<file path="src/rtl/dmem_arbiter.sv">
// dmem_arbiter: shares the single data-memory port between the core's
// load/store path and a debug/loader master. The debug master wins while
// the core is waiting, but only for a bounded burst, so the core cannot starve.
module dmem_arbiter #(
  parameter int DATA_WIDTH = 32,
  parameter int ADDR_WIDTH = 32,
  parameter int MAX_BURST  = 4
) (
  input  logic                  clk,
  input  logic                  rst_n,
  // core load/store path
  input  logic                  core_req,
  input  logic                  core_we,
  input  logic [ADDR_WIDTH-1:0] core_addr,
  input  logic [DATA_WIDTH-1:0] core_wdata,
  input  logic [2:0]            core_load_sel,
  input  logic [1:0]            core_store_sel,
  output logic [DATA_WIDTH-1:0] core_rdata,
  output logic                  core_stall,
  // debug / loader master
  input  logic                  dbg_req,
  input  logic                  dbg_we,
  input  logic [ADDR_WIDTH-1:0] dbg_addr,
  input  logic [DATA_WIDTH-1:0] dbg_wdata,
  output logic                  dbg_gnt,
  output logic                  dbg_rvalid,
  output logic [DATA_WIDTH-1:0] dbg_rdata,
  // data memory port
  output logic [ADDR_WIDTH-1:0] mem_addr,
  output logic [DATA_WIDTH-1:0] mem_wdata,
  output logic                  mem_wr_en,
  output logic [2:0]            mem_load_sel,
  output logic [1:0]            mem_store_sel,
  input  logic [DATA_WIDTH-1:0] mem_rdata
);

  localparam int CNT_W = $clog2(MAX_BURST + 1);
  localparam logic [CNT_W-1:0] MAX_CNT = CNT_W'(MAX_BURST);

  localparam logic [2:0] LOAD_WORD  = 3'b010;
  localparam logic [1:0] STORE_WORD = 2'b10;

  logic [CNT_W-1:0]      burst_cnt_reg;
  logic [CNT_W-1:0]      burst_cnt_next;
  logic                  dbg_rvalid_reg;
  logic [DATA_WIDTH-1:0] dbg_rdata_reg;

  logic dbg_owner;
  logic core_owner;

  // Ownership: debug wins unless the core has already waited a full burst.
  always_comb begin
    dbg_owner  = dbg_req & (~core_req | (burst_cnt_reg < MAX_CNT));
    core_owner = core_req & ~dbg_owner;
  end

  // Burst counter only advances while the core is actually waiting; any core
  // grant or core idle cycle restarts the budget. At MAX_CNT the core wins,
  // so the counter cannot go past it.
  always_comb begin
    burst_cnt_next = burst_cnt_reg;
    if (!core_req || core_owner) begin
      burst_cnt_next = '0;
    end else if (dbg_owner && (burst_cnt_reg < MAX_CNT)) begin
      burst_cnt_next = burst_cnt_reg + CNT_W'(1);
    end
  end

  // Memory port mux. Idle cycles park on word encodings with no write, and a
  // stalled core store never reaches the memory because only the owner drives it.
  always_comb begin
    mem_addr      = '0;
    mem_wdata     = '0;
    mem_wr_en     = 1'b0;
    mem_load_sel  = LOAD_WORD;
    mem_store_sel = STORE_WORD;
    if (core_owner) begin
      mem_addr      = core_addr;
      mem_wdata     = core_wdata;
      mem_wr_en     = core_we;
      mem_load_sel  = core_load_sel;
      mem_store_sel = core_store_sel;
    end else if (dbg_owner) begin
      mem_addr      = dbg_addr;
      mem_wdata     = dbg_wdata;
      mem_wr_en     = dbg_we;
    end
  end

  // Burst counter and debug read-return registers.
  always_ff @(posedge clk or negedge rst_n) begin
    if (!rst_n) begin
      burst_cnt_reg  <= '0;
      dbg_rvalid_reg <= 1'b0;
      dbg_rdata_reg  <= '0;
    end else begin
      burst_cnt_reg  <= burst_cnt_next;
      dbg_rvalid_reg <= dbg_owner & ~dbg_we;
      if (dbg_owner && !dbg_we) begin
        dbg_rdata_reg <= mem_rdata;
      end
    end
  end

  assign core_rdata = mem_rdata;
  assign core_stall = core_req & ~core_owner;
  assign dbg_gnt    = dbg_owner;
  assign dbg_rvalid = dbg_rvalid_reg;
  assign dbg_rdata  = dbg_rdata_reg;

endmodule

</file>
<file path="config.mk">
export PLATFORM = asap7
export DESIGN_NAME = dmem_arbiter
export DESIGN_NICKNAME = d
export VERILOG_FILES = /design/src/rtl/dmem_arbiter.sv
export SDC_FILE = /design/constraint.sdc
export NUM_CORES = 1
export LEC_CHECK = 0
export BUFFER_PORTS_ARGS = -buffer_cell BUFx3_ASAP7_75t_R
export CORE_MARGIN = 0.75
export CORE_UTILIZATION = 37
export CORNER = TC
export DETAILED_ROUTE_END_ITERATION = 8
export PLACE_DENSITY = 0.88
export SLEW_MARGIN = 20
export SYNTH_ARGS = -nofsm -noshare
export SYNTH_HDL_FRONTEND = slang
export SYNTH_SLANG_ARGS = --single-unit
</file>
<file path="constraint.sdc">
# times in ps, capacitances in fF
create_clock -name clk -period 206 [get_ports clk]
set_input_delay 10.3 -clock clk [delete_from_list [all_inputs] [get_ports clk]]
set_output_delay 10.3 -clock clk [all_outputs]
set_load 0.5 [all_outputs]
</file>
==> results.cfg, run 1 <==
[run_status]
status = finished, violations left
violations = setup timing

[clock_tree]
clock_latency_ps = 52
clk_pin_slew_ps = 37
cts_buffers = 5
cts.sinks = 36
clock_path_buffers = 2
root_buffer = BUFx2
htreeDepth = 2
cts_tree = built

[setup_path]
cp.arrival_ps = 269
crit_top_cell = BUFx3
startpoint = burst_cnt_reg[2]
reg2reg_slack_ps = -34
end_kind = output port
worst_path_largest_cell_delay_ps = 69
cp_num_buf_inv = 4
worstReg2RegStart = burst_cnt_reg[2]
worstSetupPathType = flop to output port
cpMaxStageDelayCell = DFFASRHQNx1
critPathTopFamily = buffers and inverters
rr_worst_depth = 6
worstReg2RegEnd = dbg_rdata[0]
startpoint_type = flop
crit_chain = INVx2 -> BUFx3 -> OA21x2 -> BUFx6f -> AO22x1 -> BUFx3
crit_required_ps = 196
crit_fanout = 28

[min_path]
min_to = dbg_rdata[14]
hp-start = mem_rdata[14]
holdPathStages = 4
hp-class = input pin to flop

[die]
ios = 308
dieHeight_um = 11.2
die_area_um2 = 126
coreArea_um2 = 91.3
chipWidth_um = 11.2
rows = 35
start_util = 0.383

[synth]
synth_seq_cells = 36
ys_seq_area_frac = 0.390
avgSynthCellArea_um2 = 0.129
synth_top_area_cell = DFFASRHQNx1
syn_inst = 271
synth.area.top_cells = DFFASRHQNx1 (39%), AO22x1 (24%), BUFx2 (9.4%), AND2x2 (8.5%), AO21x1 (7.5%)
syn_area_um2 = 35.0
synth_top_area_frac = 0.390
ys_types = 18
yosysWarnings = 1

[finish]
largest_reg_flops = 32
diodes = 0
area_growth_pct = 106
fin_nets = 830
drive_gt1_frac = 0.703
final_cell_mix = BUFx3 (312), BUFx2 (75), AO22x1 (52), INVx1 (37)
final_common_cell = BUFx3
final_cells = 730

[grt]
grt.total_usage = 0.169
grt_pass1_wl_um = 2580
grt_max_degree = 38
grt_pass1_vias = 4585
overflow = 0

[sta]
timing.fmax_mhz = 3570
finalSetupViolations = 104
hold_violations = 0
worst_clock_skew_ps = 3.54
min_period_ps = 280
tns_ps = -5695
fin_crit_sh = 1.36
max-slew-margin-rel = 0.503
drv_slew = 0
rsz0062_at_grt = yes
setup_slack_ps = -73.7
tightest_slew_ps = 159

[drt]
ant_nets = 0
viasPerCell = 6.44
avgRoutedWirePerCell_um = 2.50
first_pass_iters = 3
dr_total_vias = 4701
drt_iter0_drc = 73
wl_um = 1830
drc = 0

[placed_design]
port_buffers = 307
post-place-cells = 644
hpwl_um = 1330
gp_congestion = 0.591

[run]
cap_violations = 0

[power_and_ir_drop]
p_sw_frac = 0.310
power_density_mw_per_mm2 = 9260
seq_power_share = 0.295
p_comb_frac = 0.541
internal_power_mw = 0.461
irDropWorstVdd_mv = 3.51
p_sw_mw = 0.207
leakage_nw = 64.1
p_clk_frac = 0.164
-- cell families (layout without fill, tap and decap cells) --
group / count (synthesis) / count (layout) / synth area share
AO/OA/AOI/OAI: 100 / 100 / 0.338
buffers and inverters: 92 / 446 / 0.163
AND/OR/NAND/NOR: 41 / 41 / 0.103
flip-flops: 36 / 36 / 0.390
other: 1 / 36 / 0.00125
XOR/XNOR: 1 / 1 / 0.00459
-- repair_timing --
item | CTS | global route
pin swaps | 8 | 0
endpoints found under the setup margin | 104 | 105
gates resized for setup | 60 | 6
hold buffers | 68 | 0
setup buffers | 3 | 2
endpoints found under the hold margin | 70 | 0
cloned | 4 | 2
-- final cells by class --
cell class / instances / area (um2)
tap: 70 / 2.04
timing repair buffer: 398 / 34.8
clock buffer: 7 / 0.510
tie: 36 / 1.57
sequential: 36 / 13.6
multi-input combinational: 142 / 17.6
inverter: 40 / 1.82
fill: 397 / 19.2
clock inverter: 1 / 0.102
-- worst max-delay path by stage --
stage	endpoint	slack, ps	depth (start not counted)
5_1_grt	mem_wdata[27]	-82	6
6_report	mem_wdata[19]	-74	6
3_5_place_dp	dbg_rdata[11]	-16	5
2_1_floorplan	dbg_rdata[27]	9	5
3_3_place_gp	dbg_rdata[14]	-14	5
4_1_cts	mem_addr[20]	-71	6
-- power by group through the flow --
stage	combinational [mW]	sequential [mW]	clock, mW
2_1_floorplan	0.115	0.200	0
3_3_place_gp	0.294	0.200	0
3_5_place_dp	0.297	0.201	0
4_1_cts	0.351	0.196	0.107
5_1_grt	0.373	0.197	0.113
6_report	0.361	0.197	0.110
-- worst min-delay path, stage by stage --
cell and delay (ps):
BUFx2 15, BUFx3 16, BUFx2 17, AO21x1 19
-- synth_stat cells --
master	n
AND2x2	34
INVx2	3
NAND2x1	2
INVx1	37
OR2x2	2
TIEHIx1	1
AO22x1	65
AO211x2	1
AND4x1	1
DFFASRHQNx1	36
AOI21x1	1
AND3x1	2
BUFx2	45
BUFx3	6
AO21x1	30
XOR2x2	1
BUFx4f	1
OA21x2	3
-- metrics by stage --
| step | area, um2 | hold slack [ps] | utilization | total power [mW] | worst slack (ps) |
|---|---|---|---|---|---|
| 6_report | 72.1 | 3.14 | 0.789 | 0.667 | -73.7 |
| 5_1_grt | 72.1 | 2.00 | 0.789 | 0.684 | -81.7 |
| 4_1_cts | 71.7 | 4.68 | 0.785 | 0.654 | -70.7 |
| 3_5_place_dp | 63.0 | 29.2 | 0.689 | 0.498 | -16.0 |
| 3_3_place_gp | 63.0 | 28.6 | 0.689 | 0.495 | -13.7 |
| 2_1_floorplan | 36.5 | -10.9 | - | 0.314 | 8.51 |
-- per-layer routing --
metal / vias to the layer above / routed length (um) / GRT usage / part of all wire
M7: - / 0 / 0 / 0
M1: 1629 / - / - / -
M4: 161 / 368 / 0.117 / 0.20
M2: 2345 / 529 / 0.332 / 0.29
M6: 0 / 0 / 0 / 0
M5: 2 / 136 / 0.0738 / 0.074
M3: 564 / 792 / 0.313 / 0.43
(Power assumes the default switching activity.)
==> inputs of run 2 (changes only) <==
--- a/config.mk
+++ b/config.mk
@@ -10,7 +10,8 @@
 export CORE_UTILIZATION = 37
 export CORNER = TC
 export DETAILED_ROUTE_END_ITERATION = 8
-export PLACE_DENSITY = 0.88
+export PLACE_DENSITY = 0.83
+export SKIP_LAST_GASP = 1
 export SLEW_MARGIN = 20
 export SYNTH_ARGS = -nofsm -noshare
 export SYNTH_HDL_FRONTEND = slang
==> results.cfg, run 2 (synthesis gave the netlist of run 1 again) <==
[die]
die_area_um2 = 126
start_util = 0.383
chipWidth_um = 11.2
dieHeight_um = 11.2
ios = 308
rows = 35
coreArea_um2 = 91.3

[clock_tree]
htreeDepth = 2
clock_latency_ps = 53
root_buffer = BUFx2
cts.sinks = 36
cts_tree = built
clk_pin_slew_ps = 36
clock_path_buffers = 2
cts_buffers = 5

[setup_path]
cp_num_buf_inv = 3
crit_fanout = 33
cp.arrival_ps = 263
crit_chain = INVx2 -> OA21x2 -> BUFx6f -> AO22x1 -> BUFx3
startpoint = burst_cnt_reg[2]
end_kind = output port
worstReg2RegStart = burst_cnt_reg[2]
worst_path_largest_cell_delay_ps = 72
worstSetupPathType = flop to output port
crit_required_ps = 196
critPathTopFamily = flip-flops
reg2reg_slack_ps = -38
startpoint_type = flop
cpMaxStageDelayCell = DFFASRHQNx1

[power_and_ir_drop]
irDropWorstVdd_mv = 3.59
power_density_mw_per_mm2 = 9570
leakage_nw = 62.1

[drt]
dr_total_vias = 4686
drc = 0
ant_nets = 0
first_pass_iters = 4
drt_iter0_drc = 71
viasPerCell = 6.48
wl_um = 1850
avgRoutedWirePerCell_um = 2.55

[finish]
final_common_cell = BUFx3
drive_gt1_frac = 0.681
final.fill_count = 408
final_cells = 723
multi_input_area_um2 = 17.3
fin_nets = 823
area_growth_pct = 103
final_cell_mix = BUFx3 (311), BUFx2 (73), AO22x1 (63), INVx1 (37)
largest_reg_flops = 32
ff_latch_area_um2 = 13.6
diodes = 0

[run_status]
status = finished, violations left
violations = setup timing

[sta]
finalSetupViolations = 104
setup_slack_ps = -66.9
max-slew-margin-rel = 0.500
worst_clock_skew_ps = 3.81
rsz0062_at_grt = yes
whs_ps = 4.74
tightest_slew_ps = 160
min_period_ps = 273
fin_crit_sh = 1.32
timing.fmax_mhz = 3660
drv_slew = 0
hold_violations = 0

[grt]
overflow = 0
grt_max_degree = 37
grt.total_usage = 0.171
grt_pass1_wl_um = 2600
grt_pass1_vias = 4551

[run]
cap_violations = 0

[min_path]
hp-start = mem_rdata[4]
hp-class = input pin to flop

[placed_design]
hpwl_um = 1380
port_buffers = 307
post-place-cells = 643
gp_congestion = 0.656
run 2: per-layer routing:
metal / track usage / routed length, um / vias to the layer above
M7: 0 / 0 / -
M6: 0.00210 / 2 / 0
M5: 0.0721 / 135 / 2
M4: 0.112 / 353 / 162
M3: 0.331 / 823 / 573
M2: 0.328 / 529 / 2334
M1: - / - / 1615
run 2: area by class of cell:
class	instances	area share
repair buffers	391	0.477
tie cells	36	0.0222
flip-flops and latches	36	0.192
clock inverters	1	0.00103
multi-input cells	142	0.243
well taps	70	0.0287
inverters	40	0.0254
clock buffers	7	0.0101
run 2: repair_timing:
| action | CTS | global route |
|---|---|---|
| gates resized for setup | 40 | 5 |
| pin swaps | 4 | 10 |
| setup buffers | 0 | 1 |
| endpoints found under the setup margin | 103 | 103 |
| endpoints found under the hold margin | 71 | 0 |
| cloned | 3 | 0 |
| hold buffers | 68 | 0 |
run 2: where the power goes:
part	internal [mW]	total, mW	switching (mW)
registers	0.188	0.197	0.00883
clock network	0.0591	0.131	0.0715
logic	0.229	0.353	0.123
run 2: path summary, 6_finish.rpt:
check | cells past startpoint | end
setup / recovery | 5 | mem_wdata[13]
hold / removal | 4 | dbg_rdata[4]
setup reg to reg | 6 | dbg_rdata[5]
hold reg to reg | 2 | burst_cnt_reg[2]
max in group asynchronous | 3 | dbg_rdata[0]
min in group asynchronous | 3 | dbg_rdata[12]
run 2: worst reg2reg max path, delay by kind of cell, from the launching register on:
| family | cells | stage delay [ps] |
|---|---|---|
| compound gates | 2 | 64 |
| flops | 1 | 74 |
| buf+inv | 3 | 70 |
| simple gates | 1 | 21 |
run 2: metrics by stage:
step                utilization  total power [mW]  area (um2)  TNS (ps)  setup slack [ps]
global route              0.778             0.696        71.1     -5765             -73.7
detailed placement        0.689             0.500        62.9     -79.0             -4.91
CTS                       0.776             0.670        70.9     -4465             -65.6
finish                    0.778             0.680        71.1     -5233             -66.9
floorplan                     -             0.314        36.5         0              8.51
global placement          0.689             0.497        62.9     -13.2             -1.62
